<file path="config.mk">
export PLATFORM = asap7
export DESIGN_NAME = seg_scan_drive
export DESIGN_NICKNAME = d
export VERILOG_FILES = /design/src/rtl/seg_scan_drive.sv
export SDC_FILE = /design/constraint.sdc
export NUM_CORES = 1
export LEC_CHECK = 0
export BUFFER_PORTS_ARGS = -buffer_cell BUFx2_ASAP7_75t_R
export CAP_MARGIN = 20
export CORE_MARGIN = 1
export CORE_UTILIZATION = 59
export CORNER = BC
export CTS_BUF_LIST = BUFx4_ASAP7_75t_R BUFx8_ASAP7_75t_R BUFx16f_ASAP7_75t_R
export DETAILED_ROUTE_END_ITERATION = 6
export PLACE_DENSITY = 0.91
export SETUP_SLACK_MARGIN = 40.0
export SLEW_MARGIN = 20
export SYNTH_ARGS = -nofsm -noshare
export SYNTH_HDL_FRONTEND = slang
export SYNTH_SLANG_ARGS = --single-unit
</file>
<file path="constraint.sdc">
# times in ps, capacitances in fF
create_clock -name sclk -period 250 [get_ports sclk]
set_clock_uncertainty 10 [all_clocks]
set_input_delay 12.5 -clock sclk [delete_from_list [all_inputs] [get_ports sclk]]
set_output_delay 12.5 -clock sclk [all_outputs]
set_load 2 [all_outputs]
</file>
<file path="src/rtl/seg_scan_drive.sv">
// Multiplexed seven-segment scan driver with per-slot dead time, tear-free
// frame-boundary updates and optional leading-zero suppression.
module seg_scan_drive #(
  parameter int unsigned DIGITS       = 4,
  parameter int unsigned SCAN_CYCLES  = 50_000,
  parameter int unsigned BLANK_CYCLES = 500
) (
  input  logic                  sclk,
  input  logic                  s_rst_n,
  input  logic                  en,
  input  logic                  load,
  input  logic [4*DIGITS-1:0]   data,
  input  logic [DIGITS-1:0]     dp,
  input  logic                  lz_blank,
  output logic [DIGITS-1:0]     sel,
  output logic [7:0]            seg,
  output logic                  frame_start
);

  localparam int unsigned CNT_W = $clog2(SCAN_CYCLES);
  localparam int unsigned IDX_W = (DIGITS > 1) ? $clog2(DIGITS) : 1;
  localparam int unsigned NIB_W = 4 * DIGITS;

  logic [CNT_W-1:0]  cnt;
  logic [IDX_W-1:0]  idx;
  logic [NIB_W-1:0]  pend_data;
  logic [DIGITS-1:0] pend_dp;
  logic              pend_valid;
  logic [NIB_W-1:0]  disp_data;
  logic [DIGITS-1:0] disp_dp;

  logic              slot_end;
  logic              boundary;
  logic              in_blank;
  logic [IDX_W-1:0]  msnz;
  logic [3:0]        nib;
  logic              dig_dp;
  logic              dig_blank;
  logic [6:0]        hex7;
  logic [DIGITS-1:0] sel_nxt;
  logic [7:0]        seg_nxt;

  assign slot_end = (cnt == CNT_W'(SCAN_CYCLES - 1));
  assign boundary = en && slot_end && (idx == IDX_W'(DIGITS - 1));
  assign in_blank = (cnt < CNT_W'(BLANK_CYCLES));

  // Current digit nibble/dp and the most-significant nonzero digit position
  always_comb begin
    nib    = 4'h0;
    dig_dp = 1'b0;
    msnz   = '0;
    for (int i = 0; i < DIGITS; i++) begin
      if (idx == IDX_W'(i)) begin
        nib    = disp_data[4*i +: 4];
        dig_dp = disp_dp[i];
      end
      if (i > 0 && disp_data[4*i +: 4] != 4'h0) begin
        msnz = IDX_W'(i);
      end
    end
  end

  assign dig_blank = lz_blank && (idx > msnz);

  always_comb begin
    hex7 = 7'h7F;
    case (nib)
      4'h0: hex7 = 7'h40;
      4'h1: hex7 = 7'h79;
      4'h2: hex7 = 7'h24;
      4'h3: hex7 = 7'h30;
      4'h4: hex7 = 7'h19;
      4'h5: hex7 = 7'h12;
      4'h6: hex7 = 7'h02;
      4'h7: hex7 = 7'h78;
      4'h8: hex7 = 7'h00;
      4'h9: hex7 = 7'h10;
      4'hA: hex7 = 7'h08;
      4'hB: hex7 = 7'h03;
      4'hC: hex7 = 7'h46;
      4'hD: hex7 = 7'h21;
      4'hE: hex7 = 7'h06;
      4'hF: hex7 = 7'h0E;
      default: hex7 = 7'h7F;
    endcase
  end

  always_comb begin
    sel_nxt = '1;
    seg_nxt = 8'hFF;
    if (!in_blank) begin
      sel_nxt = ~(DIGITS'(1) << idx);
      seg_nxt = {~dig_dp, dig_blank ? 7'h7F : hex7};
    end
  end

  always_ff @(posedge sclk) begin
    if (!s_rst_n) begin
      cnt         <= '0;
      idx         <= '0;
      pend_data   <= '0;
      pend_dp     <= '0;
      pend_valid  <= 1'b0;
      disp_data   <= '0;
      disp_dp     <= '0;
      sel         <= '1;
      seg         <= 8'hFF;
      frame_start <= 1'b0;
    end else begin
      frame_start <= boundary && pend_valid;

      // A load on the boundary cycle stays pending; display takes the older contents
      if (load) begin
        pend_data  <= data;
        pend_dp    <= dp;
        pend_valid <= 1'b1;
      end else if (boundary) begin
        pend_valid <= 1'b0;
      end

      if (boundary && pend_valid) begin
        disp_data <= pend_data;
        disp_dp   <= pend_dp;
      end

      if (!en) begin
        cnt <= '0;
        idx <= '0;
        sel <= '1;
        seg <= 8'hFF;
      end else begin
        sel <= sel_nxt;
        seg <= seg_nxt;
        if (slot_end) begin
          cnt <= '0;
          idx <= (idx == IDX_W'(DIGITS - 1)) ? '0 : idx + IDX_W'(1);
        end else begin
          cnt <= cnt + CNT_W'(1);
        end
      end
    end
  end

endmodule

</file>
==> results of run 1 <==
## registers in the layout (all words and copies together) (netlist names), 2 cells and up
register	flops
disp_data	16
cnt	16
pend_data	16
disp_dp	4
pend_dp	4
idx	2
seg	8
sel	4
## worst paths after layout
| path | cells past startpoint | end | from |
|---|---|---|---|
| setup / recovery | 6 | disp_data[7]$_SDFFE_PN0P_ | cnt[1]$_SDFF_PP0_ |
| hold / removal | 5 | pend_data[6]$_SDFFE_PN0P_ | data[6] |
| setup reg to reg | 6 | disp_data[7]$_SDFFE_PN0P_ | cnt[1]$_SDFF_PP0_ |
| hold reg to reg | 2 | cnt[12]$_SDFF_PP0_ | cnt[12]$_SDFF_PP0_ |
## synthesized netlist by cell type, types with 3 or more instances
master / instances
OA211x2: 44
OR4x1: 9
AO221x1: 3
AND2x2: 16
AO21x1: 8
BUFx3: 5
AND3x1: 16
OR2x2: 8
AND4x1: 9
NAND2x1: 58
OR3x1: 12
DFFHQNx1: 72
INVx1: 62
XOR2x2: 3
BUFx2: 12
AO211x2: 8
AOI211x1: 7
## power breakdown
part / total, W / internal [W] / switching (W)
logic: 0.0000622 / 0.0000336 / 0.0000286
clock network: 0.000349 / 0.000190 / 0.000159
registers: 0.000444 / 0.000441 / 0.00000324
total: 0.000856 / 0.000665 / 0.000191
## metal layers
layer	vias to the layer above	wire length (µm)
M1	1486	-
M4	25	79
M2	1886	325
M6	0	0
M3	199	452
M5	0	22
M7	-	0
## worst max-delay path, cell delays in order (launching register included)
cell and delay [ps]:
DFFHQNx1 42, OR3x1 28, OR2x2 24, OR4x2 45
BUFx6f 22, NAND2x1 9, OA211x2 21
## cell families after synthesis
group	count (synthesis)
buf+inv	83
fa+ha+maj	1
flops	72
compound gates	79
simple gates	139
xor+xnor	5
## metrics by stage
stage	setup WS, ps	cell area [µm²]	std cells	hold slack (ps)	total power, W
detailed placement	20.1	53.5	471	18.2	0.000507
floorplan	34.1	49.8	379	14.0	0.000496
global route	33.1	60.9	550	0.658	0.000871
CTS	37.0	59.7	540	0.0990	0.000854
global placement	23.7	53.5	471	18.5	0.000506
finish	36.2	60.9	550	0.659	0.000856
## cells in the final DEF (no fill, tap or decap), drive strengths merged, types with 3 or more instances in the layout
| cell type | instances |
|---|---|
| AO221 | 3 |
| AND3 | 16 |
| XOR2 | 3 |
| DFFHQN | 72 |
| NOR2 | 4 |
| NAND2 | 58 |
| AO21 | 8 |
| OR3 | 12 |
| AOI211 | 7 |
| OA211 | 44 |
| INV | 65 |
| AND4 | 9 |
| OR2 | 8 |
| AO211 | 8 |
| OR4 | 10 |
| BUF | 122 |
| AND2 | 17 |
## final cells by class
cell class	instances	area (µm²)	area share, %
Tap cell	66	1.92	3.16
Inverter	62	2.73	4.48
Clock inverter	3	0.204	0.335
Clock buffer	13	1.84	3.02
Timing Repair Buffer	109	8.66	14.2
Sequential cell	72	21.0	34.5
Multi-Input combinational cell	225	24.6	40.3
## repair_timing
action	4_1_cts	5_1_grt
resized for setup	8	8
cloned	4	1
setup buffers	10	7
endpoints found under the hold margin	23	2
setup endpoints to repair	28	32
pin swaps	6	12
hold buffers	39	2
==> flow_summary_export.csv, run 1 <==
group,metric,value,unit
global_route,grt_pass1_vias,3391,
yosys,synth_top_area_cell,"DFFHQNx1",
layout,antenna_cells,0,
floorplanning,die-area,125,µm²
floorplanning,fp.dieW,11.2,µm
flow_run,drv_cap,0,
critical_path,critPathLaunchType,"flop",
min_path,hp-class,"in2reg",
timing,finalSetupTns,0,ps
routing,dr.pass1.iters,4,
global_route,grt_max_degree,42,
layout,syn2layout_area_growth,22.4,%
yosys,postSynthCellCount,379,
yosys,ys_ff_latch,72,
timing,finalSetupViolCount,0,
place,dp_hpwl,548,µm
timing,min_period,214,ps
run_status,status,"finished, final reports clean",
clock_tree,cts_buffers,9,
power_and_ir_drop,leakagePower,41.4,nW
routing,drt_iter0_markers,81,
clock_tree,clk_latency,47,ps
timing,worst_slew_pin_slew,126,ps
yosys,ys.flop_type,"DFFHQNx1",
routing,viasPerCell,6.54,
timing,timing.final.crit_share,85.5,%
yosys,async_reset_ff_share,0,%
timing,hold_violations,0,
clock_tree,htree_levels,3,
layout,drive_gt1_share,45.5,%
yosys,postSynthAreaPerCell,0.131,µm²
layout,nFillCells,330,
global_route,grt_usage,8.59,%
yosys,synth_area_leaders,"DFFHQNx1 (42%), OA211x2 (10%), NAND2x1 (10%)",
routing,drc,0,
global_route,overflow,0,
floorplanning,io_pins,38,
yosys,yosysSeqAreaShare,42.2,%
timing,fmax,4680,MHz
critical_path,worst_ep_arrival_time,242,ps
global_route,busiest_layer,"M3",
yosys,synth-xor-area-share,1.61,%
routing,via_count,3596,
global_route,use_m4,2.79,%
yosys,yosysWarnings,1,
floorplanning,initial_utilization,61.2,%
routing,wl_per_cell,1.60,µm
floorplanning,die_y,11.2,µm
critical_path,cp-end-kind,"flop",
timing,slew_viol_final,0,
yosys,synth_nets,404,
routing,ant_nets,0,
global_route,grtUsagem2,17.8,%
yosys,synth_compound_area_share,21.0,%
global_route,gr-usage-m3,18.3,%
floorplanning,rows,33,
layout,final_util,74.9,%
place,io_buffers,37,
yosys,netlist_area,49.7,µm²
yosys,synth_fa_ha_area_share,0.264,%
clock_tree,clockBufferDepth,2,
clock_tree,clock-sinks,72,
clock_tree,cts_tree,"built",
critical_path,cp_max_fo,7,
yosys,synth_top_area_share,42.2,%
place,gp_congestion,0.572,
critical_path,crit_required,279,ps
floorplanning,fp.coreArea,81.3,µm²
layout,nets,504,
timing,slew_headroom,60.5,%
clock_tree,clk_pin_slew,19,ps
clock_tree,cts_root_buf,"BUFx4",
power_and_ir_drop,powerDensity,14100,nW/µm²
routing,wirelength,879,µm
timing,rsz0062_at_grt,"yes",
yosys,synth_cell_types,34,
power_and_ir_drop,vdd_drop_max,4890,µV
yosys,synth-simple-area-share,25.8,%
critical_path,crit_type,"reg2reg",
global_route,grt_first_pass_wirelength,1420,µm
yosys,synth_comb_area_leader,"simple AND/OR/NAND/NOR gates",
critical_path,regToRegSetupSlack,36,ps
Power figures use the tool's default switching activity.
==> inputs of run 2 (changes only) <==
- CORE_ASPECT_RATIO: not set -> 0.7
- MAX_ROUTING_LAYER: not set -> M5
==> flow_summary_export.csv, run 2 (synthesis results as in run 1) <==
group,metric,value,unit
run_status,status,"finished, final reports clean",
layout,antenna_cells,0,
place,gp_congestion,0.595,
layout,nets,502,
floorplanning,io_pins,38,
clock_tree,cts_root_buf,"BUFx4",
critical_path,reg2reg_to,"disp_data[12]$_SDFFE_PN0P_",
global_route,grt_usage,11.6,%
min_path,hold_end,"pend_data[3]$_SDFFE_PN0P_",
floorplanning,initial_utilization,60.3,%
critical_path,cp_max_fo,7,
clock_tree,htree_levels,3,
routing,drt_iter0_markers,118,
routing,viasPerCell,6.71,
global_route,grt_max_degree,43,
global_route,overflow,0,
global_route,grt_pass1_vias,3424,
floorplanning,rows,28,
critical_path,worst_ep_arrival_time,242,ps
timing,hold_violations,0,
critical_path,regToRegSetupSlack,38,ps
routing,via_count,3610,
layout,top_regs,"cnt (16), disp_data (16), pend_data (16)",
min_path,hp-class,"in2reg",
floorplanning,die_y,9.68,µm
floorplanning,fp.coreArea,82.5,µm²
layout,drive_gt1_share,45.0,%
timing,slew_headroom,61.2,%
routing,wl_per_cell,1.64,µm
min_path,min_from,"data[3]",
routing,drc,0,
clock_tree,cts_tree,"built",
clock_tree,clock-sinks,72,
clock_tree,cts_buffers,9,
layout,final_common_cell,"BUFx2",
timing,slew_viol_final,0,
min_path,worstHoldPathCells,5,
power_and_ir_drop,leakagePower,40.3,nW
timing,worst_slew_pin_slew,124,ps
place,io_buffers,37,
flow_run,drv_cap,0,
layout,syn2layout_area_growth,20.8,%
routing,ant_nets,0,
clock_tree,clk_latency,47,ps
power_and_ir_drop,powerDensity,14100,nW/µm²
place,dp_hpwl,567,µm
clock_tree,clockBufferDepth,2,
timing,finalSetupViolCount,0,
critical_path,crit_type,"reg2reg",
timing,rsz0062_at_grt,"yes",
global_route,grt_first_pass_wirelength,1450,µm
critical_path,r2r_cells,6,
critical_path,reg2reg_from,"cnt[1]$_SDFF_PP0_",
routing,dr.pass1.iters,4,
floorplanning,die-area,126,µm²
timing,min_period,212,ps
critical_path,cp-end-kind,"flop",
layout,layout_common_cells,"BUFx2 (83), DFFHQNx1 (69), INVx1 (61), NAND2x1 (56), OA211x2 (44)",
layout,nFillCells,381,
critical_path,crit_required,280,ps
power_and_ir_drop,vdd_drop_max,5980,µV
critical_path,critPathLaunchType,"flop",
routing,wirelength,881,µm
floorplanning,fp.dieW,13.0,µm
timing,fmax,4710,MHz
clock_tree,clk_pin_slew,18,ps
timing,hold_ws,2.65,ps
timing,finalSetupTns,0,ps
timing,timing.final.crit_share,84.8,%
-- run 2: cell count changes in the layout (fill, tap and decap cells not counted), moves of 2 or more --
cell / change
NAND2x2: -2
DFFHQNx1: -2
BUFx2: +3
NAND2x1: +2
DFFHQNx2: +2
BUFx6f: -3
BUFx3: -2
-- run 2: timing repair --
item                                    4_1_cts  5_1_grt
endpoints found under the setup margin       26       31
setup buffers                                 9        5
resized for setup                             2        6
hold buffers                                 45        0
endpoints found under the hold margin        24        0
pin swaps                                     3        7
gates cloned                                  1        1
-- run 2: worst max-delay path, cell delays in order (launching register included) --
cell      delay (ps)
DFFHQNx1          47
OR3x1             27
OR2x2             24
OR4x2             40
BUFx3             23
NAND2x1           10
OA211x2           21
-- run 2: where the power goes --
group / switching, W / leakage (nW) / total [W] / internal [W]
registers: 0.00000324 / 11.4 / 0.000444 / 0.000441
clock network: 0.000159 / 1.64 / 0.000341 / 0.000182
logic: 0.0000292 / 27.2 / 0.0000635 / 0.0000344
total: 0.000192 / 40.3 / 0.000849 / 0.000657
-- run 2: layout make-up --
cell class	instances	area, µm²	area share, %
multi-input combinational	225	24.4	40.6
sequential	72	21.0	35.0
timing repair buffer	107	8.27	13.8
inverter	62	2.74	4.56
clock buffer	13	1.76	2.94
tap	56	1.63	2.72
clock inverter	3	0.219	0.364
-- run 2: stage by stage --
| stage | area (µm²) | cells | total power (W) | util (%) | setup slack (ps) |
|---|---|---|---|---|---|
| 4_1_cts | 59.4 | 532 | 0.000849 | 72.0 | 40.7 |
| 3_5_place_dp | 53.2 | 461 | 0.000507 | 64.6 | 15.1 |
| 6_report | 60.1 | 538 | 0.000849 | 72.9 | 37.9 |
| 2_1_floorplan | 49.8 | 379 | 0.000496 | - | 34.1 |
| 5_1_grt | 60.1 | 538 | 0.000866 | 72.9 | 33.3 |
| 3_3_place_gp | 53.2 | 461 | 0.000506 | 64.6 | 20.4 |
-- run 2: how the worst max path moves through the flow --
stage / startpoint / to / cells after the start
floorplan: cnt[4]$_SDFF_PP0_ / cnt[15]$_SDFF_PP0_ / 6
global route: cnt[14]$_SDFF_PP0_ / disp_data[12]$_SDFFE_PN0P_ / 6
CTS: cnt[14]$_SDFF_PP0_ / disp_data[5]$_SDFFE_PN0P_ / 6
finish: cnt[1]$_SDFF_PP0_ / disp_data[12]$_SDFFE_PN0P_ / 6
detailed placement: idx[0]$_SDFFE_PN0P_ / seg[1]$_SDFF_PP1_ / 5
global placement: idx[0]$_SDFFE_PN0P_ / seg[1]$_SDFF_PP1_ / 5
-- run 2: routing by layer --
metal | wire length (µm) | GRT usage (%) | vias up | part of all wire [%]
M7 | 0 | - | - | 0
M6 | 0 | - | 0 | 0
M5 | 20 | 2.52 | 0 | 2.3
M4 | 74 | 3.39 | 24 | 8.4
M3 | 426 | 17.1 | 197 | 48
M2 | 360 | 20.6 | 1907 | 41
M1 | - | - | 1482 | -
==> inputs of run 3 (changes only) <==
- ABC_AREA: not set -> 1
- CORE_UTILIZATION: 59 -> 54
- PLACE_DENSITY: 0.91 -> 0.88
- clock period: 250 -> 190 ps (I/O delays scaled with it)
==> flow_summary_export.csv, run 3 <==
group,metric,value,unit
run_status,status,"finished, violations left",
run_status,violations,"negative setup slack",
routing,drt_iter0_markers,62,
clock_tree,clock-sinks,72,
critical_path,crit_required,225,ps
timing,timing.final.crit_share,105,%
routing,wl_m2,414,µm
floorplanning,rows,31,
routing,dr.pass1.iters,4,
routing,wl_per_cell,1.65,µm
yosys,synth_top_area_cell,"DFFHQNx1",
layout,antenna_cells,0,
yosys,async_reset_ff_share,0,%
power_and_ir_drop,sw_frac_of_total,23.1,%
yosys,synth_cell_types,27,
global_route,grt_usage,12.9,%
flow_run,drv_cap,0,
floorplanning,die_y,10.5,µm
critical_path,cp-end-kind,"flop",
yosys,postSynthCellCount,442,
timing,slew_viol_final,0,
yosys,ys_ff_latch,72,
floorplanning,initial_utilization,54.7,%
routing,viasPerCell,6.16,
critical_path,worst_ep_arrival_time,235,ps
routing,wirelength,1130,µm
timing,min_period,200,ps
layout,multi_input_area,31.1,µm²
layout,drive_gt1_share,51.0,%
timing,finalWorstSetupSlack,-10.4,ps
power_and_ir_drop,comb_power_share,11.1,%
routing,wl_m4,80,µm
place,dp_hpwl,683,µm
layout,seq_area,21.0,µm²
routing,ant_nets,0,
routing,via_count,4207,
routing,drc,0,
place,io_buffers,37,
global_route,grt_first_pass_wirelength,1870,µm
layout,layout_common_cells,"BUFx2 (122), INVx1 (72), DFFHQNx1 (71), OA21x2 (46), BUFx3 (41)",
timing,slew_headroom,78.7,%
floorplanning,fp.dieW,14.1,µm
critical_path,crit_type,"reg2reg",
yosys,yosysWarnings,1,
yosys,netlist_area,55.1,µm²
clock_tree,clockBufferDepth,2,
routing,route.m3.wl,608,µm
place,pre_cts_slack,-17.1,ps
layout,syn2layout_area_growth,36.6,%
power_and_ir_drop,power_frac_seq,48.1,%
min_path,hp-class,"in2reg",
yosys,ys.flop_type,"DFFHQNx1",
power_and_ir_drop,p_switching,0.000281,W
timing,finalSetupViolCount,42,
clock_tree,htree_levels,3,
layout,nets,641,
yosys,synth_common_cells,"INVx1 (77), DFFHQNx1 (72), NAND2x1 (62)",
yosys,synth_nets,467,
yosys,synth_area_leaders,"DFFHQNx1 (38%), NAND2x1 (9.8%), OA21x2 (8.5%)",
floorplanning,io_pins,38,
place,dp_cells,576,
clock_tree,clk_latency,47,ps
yosys,synth_top_area_share,38.1,%
power_and_ir_drop,vdd_drop_max,5400,µV
timing,rsz0062_at_grt,"yes",
layout,nFillCells,387,
global_route,grt_pass1_vias,4068,
global_route,grt_max_degree,23,
global_route,overflow,0,
power_and_ir_drop,cell_internal_pwr,0.000936,W
yosys,yosysSeqAreaShare,38.1,%
floorplanning,fp.coreArea,101,µm²
timing,hold_violations,0,
clock_tree,cts_buffers,9,
floorplanning,die-area,147,µm²
yosys,synth_most_common_cell,"INVx1",
place,gp_congestion,0.619,
timing,finalSetupTns,-293,ps
clock_tree,clk_pin_slew,18,ps
power_and_ir_drop,leakagePower,54.4,nW
clock_tree,cts_root_buf,"BUFx4",
timing,worst_slew_pin_slew,68.2,ps
layout,top_regs,"cnt (16), disp_data (16), pend_data (16)",
clock_tree,cts_tree,"built",
power_and_ir_drop,power.total,0.00122,W
power_and_ir_drop,powerDensity,16200,nW/µm²
yosys,postSynthAreaPerCell,0.125,µm²
critical_path,cp_max_fo,6,
critical_path,critPathLaunchType,"flop",
layout,final_common_cell,"BUFx2",
timing,fmax,4990,MHz
layout,stdcell_count,683,
power_and_ir_drop,pwr-share-clk,40.8,%
run 3: cell types whose count changed in the layout (fill, tap and decap cells not counted), sizes merged, moves of 9 or more:
cell and delta:
OR3 -12, OR4 -9, NOR3 +9, NAND2 +9, NAND3 +11, OA21 +44
OAI21 +26, AOI21 +31, BUF +77, INV +18, OA211 -44, NOR2 +29
run 3: logic make-up (layout without fill, tap and decap cells):
| group | Yosys count | count (layout) | synth area share, % |
|---|---|---|---|
| buffers and inverters | 101 | 280 | 10.1 |
| AND/OR/NAND/NOR | 147 | 147 | 27.5 |
| AO/OA/AOI/OAI | 121 | 121 | 24.0 |
| XOR/XNOR | 1 | 1 | 0.291 |
| flip-flops | 72 | 72 | 38.1 |
run 3: path summary, 6_finish.rpt:
check	startpoint	to	slack, ps	cells after the start
worst max-delay path	cnt[0]$_SDFF_PP0_	disp_data[4]$_SDFFE_PN0P_	-10	10
worst min-delay path	data[13]	pend_data[13]$_SDFFE_PN0P_	3	5
worst max register to register	cnt[0]$_SDFF_PP0_	disp_data[4]$_SDFFE_PN0P_	-10	10
worst min register to register	disp_dp[3]$_SDFFE_PN0P_	seg[7]$_SDFF_PP1_	34	2
run 3: through the flow:
step	util [%]	hold WS (ps)	cell area [µm²]
4_1_cts	74.5	0.0306	75.1
5_1_grt	74.7	1.29	75.3
6_report	74.7	2.80	75.3
3_3_place_gp	63.6	16.1	64.1
3_5_place_dp	63.6	16.3	64.1
2_1_floorplan	-	4.29	56.3
run 3: final cells by class:
class / count / area share, %
clock buffer: 14 / 2.77
timing repair buffer: 183 / 20.5
multi-input combinational: 269 / 41.3
sequential: 72 / 27.9
clock inverter: 2 / 0.174
inverter: 81 / 4.98
tap: 62 / 2.40
run 3: what timing repair did:
item                                   4_1_cts  5_1_grt
gates cloned                                 0        0
pin swaps                                   29        8
gates resized for setup                     43        2
hold buffers                                85        0
endpoints found under the hold margin       24        0
setup buffers                                5        1
setup endpoints to repair                   52       52
run 3: metal layers:
metal / track usage (%) / part of all wire (%) / vias to the layer above
M7: - / 0 / -
M6: - / 0 / 0
M5: 2.40 / 2.0 / 0
M4: 2.77 / 7.1 / 26
M3: 21.9 / 54 / 206
M2: 20.8 / 37 / 2237
M1: - / - / 1738
run 3: power by group through the flow:
| stage | Sequential, W | Clock, W | Combinational (W) |
|---|---|---|---|
| 3_3_place_gp | 0.000606 | 0 | 0.0000829 |
| 6_report | 0.000585 | 0.000496 | 0.000135 |
| 2_1_floorplan | 0.000605 | 0 | 0.0000656 |
| 3_5_place_dp | 0.000606 | 0 | 0.0000838 |
| 5_1_grt | 0.000585 | 0.000515 | 0.000139 |
| 4_1_cts | 0.000585 | 0.000495 | 0.000129 |
run 3: critical path, cell delays in order, from the launching register on:
cell      delay (ps)
DFFHQNx1          46
NOR2x2            15
NAND2x2           12
NOR2x2            12
NAND2x2           13
NOR2x2            13
NAND2x2           16
NOR2x2            17
BUFx6f            23
NAND2x2           10
AOI21x1            8
